File: src/rtl/modulo_counter_prog.sv
// Runtime-programmable modulo-M up/down counter with terminal-count pulse,
// divide-by-2M toggle output and out-of-range correction flag.
module modulo_counter_prog #(
    parameter int unsigned           WIDTH     = 8,
    parameter logic [WIDTH-1:0]      RESET_VAL = '0
) (
    input  logic             clk,
    input  logic             reset,
    input  logic             en,
    input  logic             up,
    input  logic             load,
    input  logic [WIDTH-1:0] load_val,
    input  logic [WIDTH-1:0] mod_val,
    output logic [WIDTH-1:0] state,
    output logic             tc,
    output logic             out,
    output logic             range_err
);

    logic [WIDTH-1:0] m_last;
    logic             in_range;
    logic             at_top;
    logic             at_bottom;

    logic [WIDTH-1:0] state_next;
    logic             tc_next;
    logic             out_next;
    logic             range_err_next;

    // mod_val == 0 encodes M = 2^WIDTH, so M-1 wraps naturally to all ones
    // and every representable count is in range.
    assign m_last    = mod_val - WIDTH'(1);
    assign in_range  = (mod_val == '0) || (state < mod_val);
    assign at_top    = (state == m_last);
    assign at_bottom = (state == '0);

    // NOTE: every signal gets a default before any branch so no path leaves
    // it unassigned; a missing default here would infer a latch.
    always_comb begin
        state_next     = state;
        tc_next        = 1'b0;
        out_next       = out;
        range_err_next = 1'b0;

        if (load) begin
            state_next = load_val;
        end else if (en) begin
            if (!in_range) begin
                // Correction back into range is deliberately not a wrap.
                state_next     = up ? '0 : m_last;
                range_err_next = 1'b1;
            end else if (up) begin
                if (at_top) begin
                    state_next = '0;
                    tc_next    = 1'b1;
                    out_next   = ~out;
                end else begin
                    state_next = state + WIDTH'(1);
                end
            end else begin
                if (at_bottom) begin
                    state_next = m_last;
                    tc_next    = 1'b1;
                    out_next   = ~out;
                end else begin
                    state_next = state - WIDTH'(1);
                end
            end
        end
    end

    // NOTE: registered state uses non-blocking assignments so all flops update
    // together from values sampled at the same edge.
    always_ff @(posedge clk) begin
        if (reset) begin
            state     <= RESET_VAL;
            tc        <= 1'b0;
            out       <= 1'b0;
            range_err <= 1'b0;
        end else begin
            state     <= state_next;
            tc        <= tc_next;
            out       <= out_next;
            range_err <= range_err_next;
        end
    end

endmodule

File: config.mk
export PLATFORM = ihp-sg13g2
export DESIGN_NAME = modulo_counter_prog
export DESIGN_NICKNAME = d
export VERILOG_FILES = /design/src/rtl/modulo_counter_prog.sv
export SDC_FILE = /design/constraint.sdc
export NUM_CORES = 1
export LEC_CHECK = 0
export ABC_AREA = 1
export BUFFER_PORTS_ARGS = -buffer_cell sg13g2_buf_2
export CORE_ASPECT_RATIO = 0.9
export CORE_MARGIN = 30
export CORE_UTILIZATION = 39
export DETAILED_ROUTE_END_ITERATION = 7
export GPL_TIMING_DRIVEN = 0
export SLEW_MARGIN = 20
export SYNTH_ARGS = -nofsm -noshare
export SYNTH_HDL_FRONTEND = slang
export SYNTH_SLANG_ARGS = --single-unit
File: constraint.sdc
create_clock -name clk -period 1.5 [get_ports clk]
set_clock_uncertainty 0.15 [all_clocks]
set_input_delay 0.15 -clock clk [delete_from_list [all_inputs] [get_ports clk]]
set_output_delay 0.15 -clock clk [all_outputs]
set_load 0.02 [all_outputs]
# Word level (Yosys, flattened, before mapping)

Index checks and enable logic that the tools add are counted.

Bits in registers: 11
Logic and storage cells: 36

Order comparisons: 1
Muxes and demuxes: 14
Reductions and logical operators: 8
Equality and inequality tests: 2
Add/sub/neg operators: 3
Bitwise logic cells: 4

Operators with widths:

| cell                | number |
|---|---|
| $mux 8              | 7 |
| $logic_not 8->1     | 2 |
| $sub 8x1->8 const B | 2 |
| $add 8x1->8 const B | 1 |
| $eq 8x8->1          | 1 |
| $lt 8x8->1          | 1 |
| $mux 1              | 7 |
| $reduce_and 5->1    | 1 |
| $not 1->1           | 4 |
| $reduce_bool 2->1   | 2 |
| $reduce_or 4->1     | 1 |
| $reduce_or 3->1     | 1 |
| $ne 2x1->1 const B  | 1 |
| $logic_or 1x1->1    | 1 |

# Longest topological paths before layout

Gate-level depths: netlist of the first run.

Depth after elaboration: 7
Mapped depth: 17

# Worst setup path after synthesis of the first run

No wires, ideal clock.

Path type: reg-to-reg
From: reg state[0]
To: reg state[0]
Cell stages (with the launch flop): 14
Setup slack: -64 ps
Path buffers: 0
Data required time: 1227 ps
Setup time: 123 ps
Arrival time: 1290 ps
Cells stage by stage: dfrbpq_1 > nor2_1 > inv_1 > nor2_1 > inv_1 > nor3_2 > nand2_1 > nor2_1 > inv_1 > nor3_1 > nand2b_2 > and2_1 > o21ai_1 > a21oi_1

Word-level cells in the longest chain between the ends: 6
Elaborated cells on any way between the ends: 12

Ends and longest elaborated chain:

| element                             | line   | RTL |
|---|---|---|
| start, declared                     | 14     | `output logic [WIDTH-1:0] state,` |
| start signal, assigned              | 81     | `state <= state_next;` |
| $sub 8x1->8 (tied with other cells) | 66     | `state_next = state - WIDTH'(1);` |
| $mux 8, on equally long branches    | 61, 53 |  |
| $mux 8                              | 52     | `end else if (up) begin` |
| $mux 8 (*)                          | 48     | `if (!in_range) begin` |
| $mux 8 (*)                          | 47     | `end else if (en) begin` |
| $mux 8 (*)                          | 45     | `if (load) begin` |

Every way passes the cells marked *; elsewhere a longest branch is shown, timed or not. The select of a mux whose other input is x is not followed.
A chain may end at the register's enable or synchronous reset.

# Final worst setup path of the first run

From: reg state[0]
To: reg out

Word-level cells in the longest chain between the ends: 3
Elaborated cells on any way between the ends: 7

Ends and longest elaborated chain:

| element                                  | line | RTL |
|---|---|---|
| $lt 8x8->1 (tied with other cells)       | 33   | `assign in_range = (mod_val == '0) \|\| (state < mod_val);` |
| $logic_or 1x1->1 (tied with other cells) | 33   |  |
| $reduce_and 5->1 (no source line) (*)    | n/a  |  |
| end signal, assigned                     | 83   | `out <= out_next;` |
| end, declared                            | 16   | `output logic out,` |

Every way passes the cells marked *; elsewhere a longest branch is shown, timed or not.

==> results.md, run 1 <==
- Clock-pin slew on the worst setup and hold paths: approximately 0.04 ns
- Post-route minimum period: about 1.6 ns
- Final setup fails: 9
- Hold Crit Class: input pin to register
- Share of layout cells above drive strength 1: 28.8%
- Final Hold Viols: 0
- Vias in the first global route: 1633
- Setup TNS Final: -0.207 ns
- Max-fanout violation count: 0
- CORE AREA: 5720 µm²
- Max-cap violations: 0
- Die area: 18500 µm²
- Routed vias/inst: 5.42
- GR Util All Layers: around 4.3%
- Post-route design area: 3080 µm²
- Die X: 140 µm
- Yosys Warn Count: 1
- Kind of critical path: register to register
- Post-synthesis average cell area: between 10 and 15 µm²
- Area post-placement: 2640 µm²
- Achievable Freq: about 0.64 GHz
- Peak VDD IR: 4.83 mV
- Share of total power in the clock network: 16.3%
- Clock tree buffer depth: 2
- Most common cell after layout, fill and taps aside: nand2_1
- H-tree level count: 1
- Sequential cell area fraction in the yosys report: roughly a quarter
- Die Ht: 132 µm
- Drt total wl: 6.02 mm
- Metal4 wire length: 114 µm
- Most frequent cells in the layout: nand2_1 (46), buf_2 (32), buf_1 (31), inv_1 (19)
- Congestion Overflow GR: 0
- Via Count: 1562
- Crit-path max FO: 7
- Fin nets: 310
- Register area: 546 µm²
- Synth top area share: a little under a quarter
- Leak Pwr: 174 nW
- Area taken by multi-input logic gates: 1590 µm²
- Logic pwr share: 34.5%
- Detailed Routing Iterations Pass 1: 4
- Net Sw Frac: between 20% and 30%
- Clock latency on the worst-skew pair: 0.17 ns
- Yosys reg bits: 11
- WL Metal2: around 3.1 mm
- Slew HR: 89.5%
- Failing checks: negative setup slack
- Synth unique cells: 24
- Max layer used: Metal4
- Mapped Cells: between 200 and 250
- Setup crit end kind: register
- Io pins: 32
- PnR worst setup slack: -0.0517 ns
- Metal3 routed WL: 2.83 mm
- DRC viols: 0
- Drt wl/cell: about 21 µm
- CTS Buf Count: 3
- Power Density: 288 nW/µm²
- CTS Hold Buffers Added: 0
- # port buffers: 31
- Area grow syn2layout: 36.5%
- Post-DP HPWL: 4.62 mm
- Final worst-path cycle share: 103%
- Row Count: 19
- Starting Density: 39.5%
- R2R cell count: 16
- Final GP Congestion: 0.501
- Worst Tran Pin Value: 0.263 ns
- Status: finished, violations left
- Largest net degree at the start of global routing: 9
- Top post-synthesis cells by area: dfrbpq_1 (24%), nand2_1 (16%), nor2_1 (7.7%)
- CTS tree: built
- Slew Limit Fails: 0
- First-pass GRT wire length: between 9 and 10 mm
- Antenna Diode Count: 0
- Fillers: 384
- WP data required: 1.41 ns
- CTS Sinks: 11
- Root buffer cell: buf_4
- Signal arrival time at the worst endpoint: 1.46 ns
- Detail Route Antenna Nets: 0
- Switching Power: 0.000259 W
- Initial antenna violation count: 0
- Synth area leader: dfrbpq_1
- Sequential power share: between 40 and 50%
- Startpoint types: register
- Post-synth design cell area: 2260 µm²
- RSZ-0062 raised after global routing: yes
- Pint: 0.000628 W
- Tapcell Cnt: 0
- Hold path cells: 2
- Initial drt markers: 78
repair_timing:
action	4_1_cts	5_1_grt
pin swaps	16	20
endpoints found under the setup margin	11	10
resized for setup	22	13
hold endpoints to repair	0	0
setup buffers	24	9
worst paths after layout:
path             from  endpoint  slack, ns
min reg2reg       out       out       0.19
max reg2reg  state[0]       out      -0.05
max          state[0]       out      -0.05
min             reset  state[3]       0.02
stage by stage:
stage	hold slack (ns)	total power (W)	cells	setup slack (ns)	utilization [%]
finish	0.0221	0.000887	288	-0.0517	53.9
detailed placement	0.201	0.000691	253	-0.432	46.2
global placement	0.179	0.000688	251	-0.327	45.9
CTS	0.0163	0.000875	280	-0.0146	51.8
global route	0.0172	0.000935	288	-0.177	53.9
floorplan	0.0527	0.000609	220	0.0103	-
cell type report:
| cell class | instances | share of cell area, % |
|---|---|---|
| Multi-Input combinational cell | 167 | 51.7 |
| Timing Repair Buffer | 65 | 20.2 |
| Sequential cell | 11 | 17.7 |
| Inverter | 28 | 5.53 |
| Tie cell | 11 | 2.59 |
| Clock buffer | 3 | 1.41 |
| Buffer | 2 | 0.706 |
| Clock inverter | 1 | 0.177 |
cell usage after synthesis (all sizes together):
cell and number:
xnor2 11, nand2 56, a221oi 1, nand4 2, o21ai 15, dfrbpq 11, inv 28, nor2 27
a22oi 15, and2 4, nand3 14, buf 3, a21o 2, tiehi 1, nor3 3, nand2b 3
a21oi 14
sequential cells by signal, summed over array words and instances, names as in the netlist:
| name | flops |
|---|---|
| out | 1 |
| range_err | 1 |
| state | 8 |
| tc | 1 |
metal layers:
| layer | vias up | global-route usage [%] |
|---|---|---|
| Metal5 | - | 0 |
| Metal4 | 0 | 0 |
| Metal3 | 23 | 7.39 |
| Metal2 | 694 | 10.2 |
| Metal1 | 845 | - |
critical path, cell delays in order, from the launching register on:
cell and delay (ns):
dfrbpq_2 0.21, nor2_2 0.06, o21ai_1 0.07, buf_1 0.08, nand2_1 0.03, nand2_1 0.05
nor2_1 0.07, nand2_1 0.06, nor2_1 0.06, nand2_1 0.06, nor2_2 0.06, nand2_2 0.06
nand2_2 0.09, nand2_2 0.09, nor2_2 0.08, and2_1 0.11, nor3_2 0.03
cells by family (layout without fill, tap and decap cells):
family | count (synthesis) | after routing | share of synthesized area, %
AOI/OAI and AO/OA | 47 | 47 | 20.6
xor gates and xnor gates | 11 | 11 | 7.07
DFF | 11 | 11 | 23.9
buffers and inverters | 31 | 99 | 8.28
other | 1 | 11 | 0.321
and+or+nand+nor | 109 | 109 | 39.8
power by group through the flow:
| stage | registers [W] | logic [W] | clock network [W] |
|---|---|---|---|
| floorplan | 0.000449 | 0.000160 | 0 |
| global placement | 0.000443 | 0.000246 | 0 |
| detailed placement | 0.000443 | 0.000248 | 0 |
| CTS | 0.000435 | 0.000287 | 0.000153 |
| global route | 0.000438 | 0.000336 | 0.000161 |
| finish | 0.000436 | 0.000306 | 0.000144 |
Note: power is estimated with default switching activity, not from simulation.
==> run 2, diff against run 1 <==
Clock period 1.5 ns to 2 ns, I/O delays scaled along.
==> results.md, run 2 (synthesis results as in run 1) <==
- Die area: 18500 µm² (unchanged)
- CTS Buf Count: 3 (unchanged)
- Register area: 539 µm² (was 546 µm²)
- Area taken by multi-input logic gates: 1530 µm² (was 1590 µm²)
- Tapcell Cnt: 0 (unchanged)
- Area grow syn2layout: 19.1% (was 36.5%)
- Final Core Density: 47.0% (was 53.9%)
- Setup TNS Final: 0 ns (was -0.207 ns)
- Switching Power: 0.000179 W (was 0.000259 W)
- Worst hold slack: 0.0638 ns (was 0.0221 ns)
- Fin nets: 281 (was 310)
- CORE AREA: 5720 µm² (unchanged)
- Status: completed (was finished, violations left)
- Most flop-heavy register: state (unchanged)
- Critical Path Most Common Cell: nand2_1 (unchanged)
- Share of layout cells above drive strength 1: 19.7% (was 28.8%)
- Slowest library cell on the worst path: dfrbpq_1 (was dfrbpq_2)
- Max incr delay on CP: 0.27 ns (was 0.21 ns)
- Detail Route Antenna Nets: 0 (unchanged)
- WP data required: 1.90 ns (was 1.41 ns)
- Clock-pin slew on the worst setup and hold paths: 0.05 ns (was 0.04 ns)
- Cell Chain, Critical Path: inv_1 > a22oi_1 > nand2_1 > nand2_1 > nand2_1 > nand2_1 > nand2_1 > nand2_1 > and2_1 > buf_4 > buf_1 > nand2_2 > nor2_1 > nor2_1 > nand2_1 > nand2_1 > a21oi_1 (was nor2_2 > o21ai_1 > buf_1 > nand2_1 > nand2_1 > nor2_1 > nand2_1 > nor2_1 > nand2_1 > nor2_2 > nand2_2 > nand2_2 > nand2_2 > nor2_2 > and2_1 > nor3_2)
- H-tree level count: 1 (unchanged)
- Metal4 wire length: 70 µm (was 114 µm)
- Kind of critical path: register to register (unchanged)
- Drt wl/cell: 21.1 µm (was 20.9 µm)
- Fillers: 390 (was 384)
- Initial drt markers: 40 (was 78)
- RSZ-0062 raised after global routing: no (was yes)
- Peak VDD IR: 3.48 mV (was 4.83 mV)
- Max-fanout violation count: 0 (unchanged)
- CTS Sinks: 11 (unchanged)
- Drt total wl: 5.47 mm (was 6.02 mm)
- Share of total power in the clock network: 17.6% (was 16.3%)
- Hold Crit Class: input pin to register (unchanged)
- GR Util All Layers: 4.08% (was 4.33%)
- Setup crit end kind: register (unchanged)
- Metal3 routed WL: 2.46 mm (was 2.83 mm)
- Crit-path max FO: 8 (was 7)
- Root buffer cell: buf_4 (unchanged)
- Antenna Diode Count: 0 (unchanged)
- Net Sw Frac: 28.7% (was 29.2%)
- Final setup fails: 0 (was 9)
- First-pass GRT wire length: 8.81 mm (was 9.23 mm)
- CTS tree: built (unchanged)
- Routed vias/inst: 5.39 (was 5.42)
- DRC viols: 0 (unchanged)
- Power Density: 231 nW/µm² (was 288 nW/µm²)
- Via Count: 1395 (was 1562)
- Post-route minimum period: 1.78 ns (was 1.55 ns)
- Worst Tran Pin Value: 0.288 ns (was 0.263 ns)
- Leak Pwr: 195 nW (was 174 nW)
- Sequential power share: 52.6% (was 49.2%)
- Achievable Freq: 0.561 GHz (was 0.644 GHz)
- Final Hold Viols: 0 (unchanged)
- Die X: 140 µm (unchanged)
- Most frequent cells in the layout: nand2_1 (50), buf_2 (32), inv_1 (27), nor2_1 (24) (was nand2_1 (46), buf_2 (32), buf_1 (31), inv_1 (19))
- Post-Layout Cell Count: 259 (was 288)
- Final worst-path cycle share: 89.1% (was 103%)
- Post-DP HPWL: 4.70 mm (was 4.62 mm)
- Most common cell after layout, fill and taps aside: nand2_1 (unchanged)
- Largest net degree at the start of global routing: 9 (unchanged)
- Cells after DPL: 253 (unchanged)
- Initial antenna violation count: 0 (unchanged)
- Signal arrival time at the worst endpoint: 1.68 ns (was 1.46 ns)
- WL Metal2: 2.94 mm (was 3.07 mm)
- Row Count: 19 (unchanged)
- # port buffers: 31 (unchanged)
- Clock tree buffer depth: 2 (unchanged)
- Starting Density: 39.5% (unchanged)
- Max-cap violations: 0 (unchanged)
- Clock latency on the worst-skew pair: 0.17 ns (about the same)
- Max reg flops: 8 (unchanged)
- Startpoint types: register (unchanged)
- Io pins: 32 (unchanged)
- CTS Hold Buffers Added: 0 (unchanged)
- Detailed Routing Iterations Pass 1: 4 (unchanged)
- Slew HR: 88.5% (was 89.5%)
- Logic pwr share: 29.8% (was 34.5%)
- Pint: 0.000443 W (was 0.000628 W)
- Congestion Overflow GR: 0 (unchanged)
- Final GP Congestion: 0.500 (was 0.501)
- Slew Limit Fails: 0 (unchanged)
- Vias in the first global route: 1473 (was 1633)
- Die Ht: 132 µm (unchanged)
run 2: final cells by class:
| class | count | area share, % |
|---|---|---|
| timing repair buffer | 35 | 11.5 |
| sequential | 11 | 20.0 |
| clock inverter | 1 | 0.202 |
| inverter | 28 | 5.80 |
| clock buffer | 3 | 1.62 |
| buffer | 3 | 1.15 |
| multi-input combinational | 167 | 56.7 |
| tie | 11 | 2.97 |
run 2: repair_timing:
item / CTS / global route
endpoints found under the setup margin: 0 / 1
setup buffers: 0 / 2
resized for setup: 0 / 0
run 2: metal layers:
layer	vias to the layer above	GRT usage, %	share of wire, %
Metal5	-	0	0
Metal4	0	0	1.3
Metal3	11	6.51	45
Metal2	592	10.2	54
Metal1	792	-	-
run 2: critical path, delay by kind of cell, from the launching register on:
kind | cells | cell delay (ns)
and+or+nand+nor | 12 | 0.69
buffers and inverters | 3 | 0.39
DFF | 1 | 0.27
AOI/OAI and AO/OA | 2 | 0.17
run 2: path summary, 6_finish.rpt:
kind | start | to | slack, ns | cells past startpoint
min | reset | state[0] | 0.06 | 2
max reg2reg | state[2] | state[6] | 0.22 | 17
max | state[2] | state[6] | 0.22 | 17
min reg2reg | out | out | 0.21 | 2
run 2: power by group through the flow:
stage	registers [W]	clock network (W)	logic (W)
2_1_floorplan	0.000335	0	0.000119
3_3_place_gp	0.000331	0	0.000183
4_1_cts	0.000327	0.000111	0.000186
5_1_grt	0.000329	0.000119	0.000210
6_report	0.000327	0.000109	0.000186
3_5_place_dp	0.000331	0	0.000185
run 2: metrics by stage:
step / cell area [µm²] / setup slack [ns] / power [W]
after floorplan: 2330 / 0.436 / 0.000454
final: 2690 / 0.218 / 0.000622
after CTS: 2680 / 0.178 / 0.000625
after global routing: 2690 / 0.0211 / 0.000658
after detailed placement: 2630 / 0.000107 / 0.000516
after global placement: 2610 / 0.146 / 0.000514
==> run 3, diff against run 2 <==
Settings changed: REMOVE_ABC_BUFFERS set to 1.
==> results.md, run 3 (synthesis results as in run 1) <==
- Setup Buffers After CTS: 0 (unchanged)
- GR Util All Layers: 3.90% (was 4.08%)
- Final worst-path cycle share: 91.6% (was 89.1%)
- Setup TNS Final: 0 ns (unchanged)
- Metal3 routed WL: 2.57 mm (was 2.46 mm)
- Sequential power share: 52.3% (was 52.6%)
- Post-DP HPWL: 4.64 mm (was 4.70 mm)
- Clock tree buffer depth: 2 (unchanged)
- Post-route minimum period: 1.83 ns (was 1.78 ns)
- Max-cap violations: 0 (unchanged)
- Share of layout cells above drive strength 1: 19.1% (was 19.7%)
- Initial drt markers: 60 (was 40)
- Vias in the first global route: 1434 (was 1473)
- RSZ-0062 raised after global routing: no (unchanged)
- Net Sw Frac: 29.5% (was 28.7%)
- Switching Power: 0.000184 W (was 0.000179 W)
- Largest net degree at the start of global routing: 9 (unchanged)
- Max reg flops: 8 (unchanged)
- Fin nets: 278 (was 281)
- Worst Tran Pin Value: 0.245 ns (was 0.288 ns)
- Overall power: 0.000625 W (was 0.000622 W)
- Leak Pwr: 194 nW (was 195 nW)
- Most frequent cells in the layout: nand2_1 (50), buf_2 (31), inv_1 (27), nor2_1 (24) (was nand2_1 (50), buf_2 (32), inv_1 (27), nor2_1 (24))
- Die Ht: 132 µm (unchanged)
- Share of total power in the clock network: 18.5% (was 17.6%)
- Place WS: 0.0809 ns (was 0.000107 ns)
- Io pins: 32 (unchanged)
- Hold Crit Class: input pin to register (unchanged)
- PnR worst setup slack: 0.168 ns (was 0.218 ns)
- Slowest library cell on the worst path: dfrbpq_1 (unchanged)
- WP data required: 1.90 ns (about the same)
- Achievable Freq: 0.546 GHz (was 0.561 GHz)
- Fillers: 394 (was 390)
- Pint: 0.000441 W (was 0.000443 W)
- Register area: 539 µm² (unchanged)
- Starting Density: 39.5% (unchanged)
- CTS Buf Count: 3 (unchanged)
- Setup crit end kind: register (unchanged)
- Tapcell Cnt: 0 (unchanged)
- Max layer used: Metal4 (unchanged)
- Clock latency on the worst-skew pair: 0.18 ns (was 0.17 ns)
- Final Hold Viols: 0 (unchanged)
- Peak VDD IR: 3.55 mV (was 3.48 mV)
- Drt wl/cell: 21.2 µm (was 21.1 µm)
- Area taken by multi-input logic gates: 1530 µm² (unchanged)
- Via Count: 1433 (was 1395)
- Most common cell after layout, fill and taps aside: nand2_1 (unchanged)
- DRC viols: 0 (unchanged)
- Power Density: 235 nW/µm² (was 231 nW/µm²)
- Max incr delay on CP: 0.24 ns (was 0.27 ns)
- Startpoint types: register (unchanged)
- # port buffers: 31 (unchanged)
- Area grow syn2layout: 17.8% (was 19.1%)
- Clock-pin slew on the worst setup and hold paths: 0.05 ns (about the same)
- Row Count: 19 (unchanged)
- PostCTS Resize Cnt: 0 (unchanged)
- Status: completed (unchanged)
- Final setup fails: 0 (unchanged)
- Routed vias/inst: 5.60 (was 5.39)
- Congestion Overflow GR: 0 (unchanged)
- Final GP Congestion: 0.497 (was 0.500)
- Post-route design area: 2660 µm² (was 2690 µm²)
- Crit-path max FO: 7 (was 8)
- CTS Sinks: 11 (unchanged)
- Die area: 18500 µm² (unchanged)
- Die X: 140 µm (unchanged)
- Logic pwr share: 29.3% (was 29.8%)
- Antenna Diode Count: 0 (unchanged)
- Initial antenna violation count: 0 (unchanged)
- Slew Limit Fails: 0 (unchanged)
- Kind of critical path: register to register (unchanged)
- First-pass GRT wire length: 8.36 mm (was 8.81 mm)
- Drt total wl: 5.43 mm (was 5.47 mm)
- Slew HR: 90.2% (was 88.5%)
- Cell Chain, Critical Path: nor2_1 > inv_1 > nor2_1 > inv_1 > nor3_2 > nand2_1 > nor2_1 > inv_1 > nor3_1 > nand2b_2 > and2_1 > o21ai_1 > a21oi_1 (was inv_1 > a22oi_1 > nand2_1 > nand2_1 > nand2_1 > nand2_1 > nand2_1 > nand2_1 > and2_1 > buf_4 > buf_1 > nand2_2 > nor2_1 > nor2_1 > nand2_1 > nand2_1 > a21oi_1)
- Worst hold slack: 0.0555 ns (was 0.0638 ns)
- H-tree level count: 1 (unchanged)
- Detail Route Antenna Nets: 0 (unchanged)
- Most flop-heavy register: state (unchanged)
- CORE AREA: 5720 µm² (unchanged)
- Metal4 wire length: 141 µm (was 70 µm)
- Detailed Routing Iterations Pass 1: 4 (unchanged)
- CTS Hold Buffers Added: 0 (unchanged)
- Area post-placement: 2610 µm² (was 2630 µm²)
- WL Metal2: 2.72 mm (was 2.94 mm)
- Root buffer cell: buf_4 (unchanged)
- Max-fanout violation count: 0 (unchanged)
- CTS tree: built (unchanged)
- Signal arrival time at the worst endpoint: 1.73 ns (was 1.68 ns)
==> run 3: cell count changes in the layout (fill, tap and decap cells not counted), sizes merged <==
cell | previous run | this run
buf | 41 | 38
==> run 3: path summary, 6_finish.rpt <==
path	slack, ns	startpoint	endpoint	cells after the start
worst max-delay path	0.17	state[0]	state[0]	13
worst min-delay path	0.06	reset	state[3]	2
worst max register to register	0.17	state[0]	state[0]	13
worst min register to register	0.21	out	out	2
==> run 3: power by group through the flow <==
stage,Clock [W],Sequential [W],Combinational [W]
after global routing,0.000122,0.000329,0.000204
after floorplan,0,0.000337,0.000113
after global placement,0,0.000333,0.000177
after detailed placement,0,0.000331,0.000182
after CTS,0.000115,0.000327,0.000183
final,0.000115,0.000327,0.000183
==> run 3: through the flow <==
step,utilization (%),std cells
after floorplan,-,217
after global placement,45.1,248
after detailed placement,45.6,252
after CTS,46.5,256
after global routing,46.5,256
final,46.5,256
==> run 3: layout make-up <==
cell class	instances	area share, %
tie	11	3.00
clock buffer	3	1.64
inverter	28	5.87
clock inverter	1	0.205
multi-input combinational	167	57.4
sequential	11	20.3
timing repair buffer	35	11.7
==> run 3: per-layer routing <==
metal / vias to the layer above / GRT usage (%)
Metal5: - / 0
Metal3: 32 / 6.67
Metal4: 0 / 0
Metal2: 618 / 9.20
Metal1: 783 / -
==> run 3: critical path, delay by kind of cell (launching register included) <==
family	cells	cell delay, ns
buffers and inverters	3	0.22
DFF	1	0.24
AOI/OAI and AO/OA	2	0.13
and+or+nand+nor	8	0.96
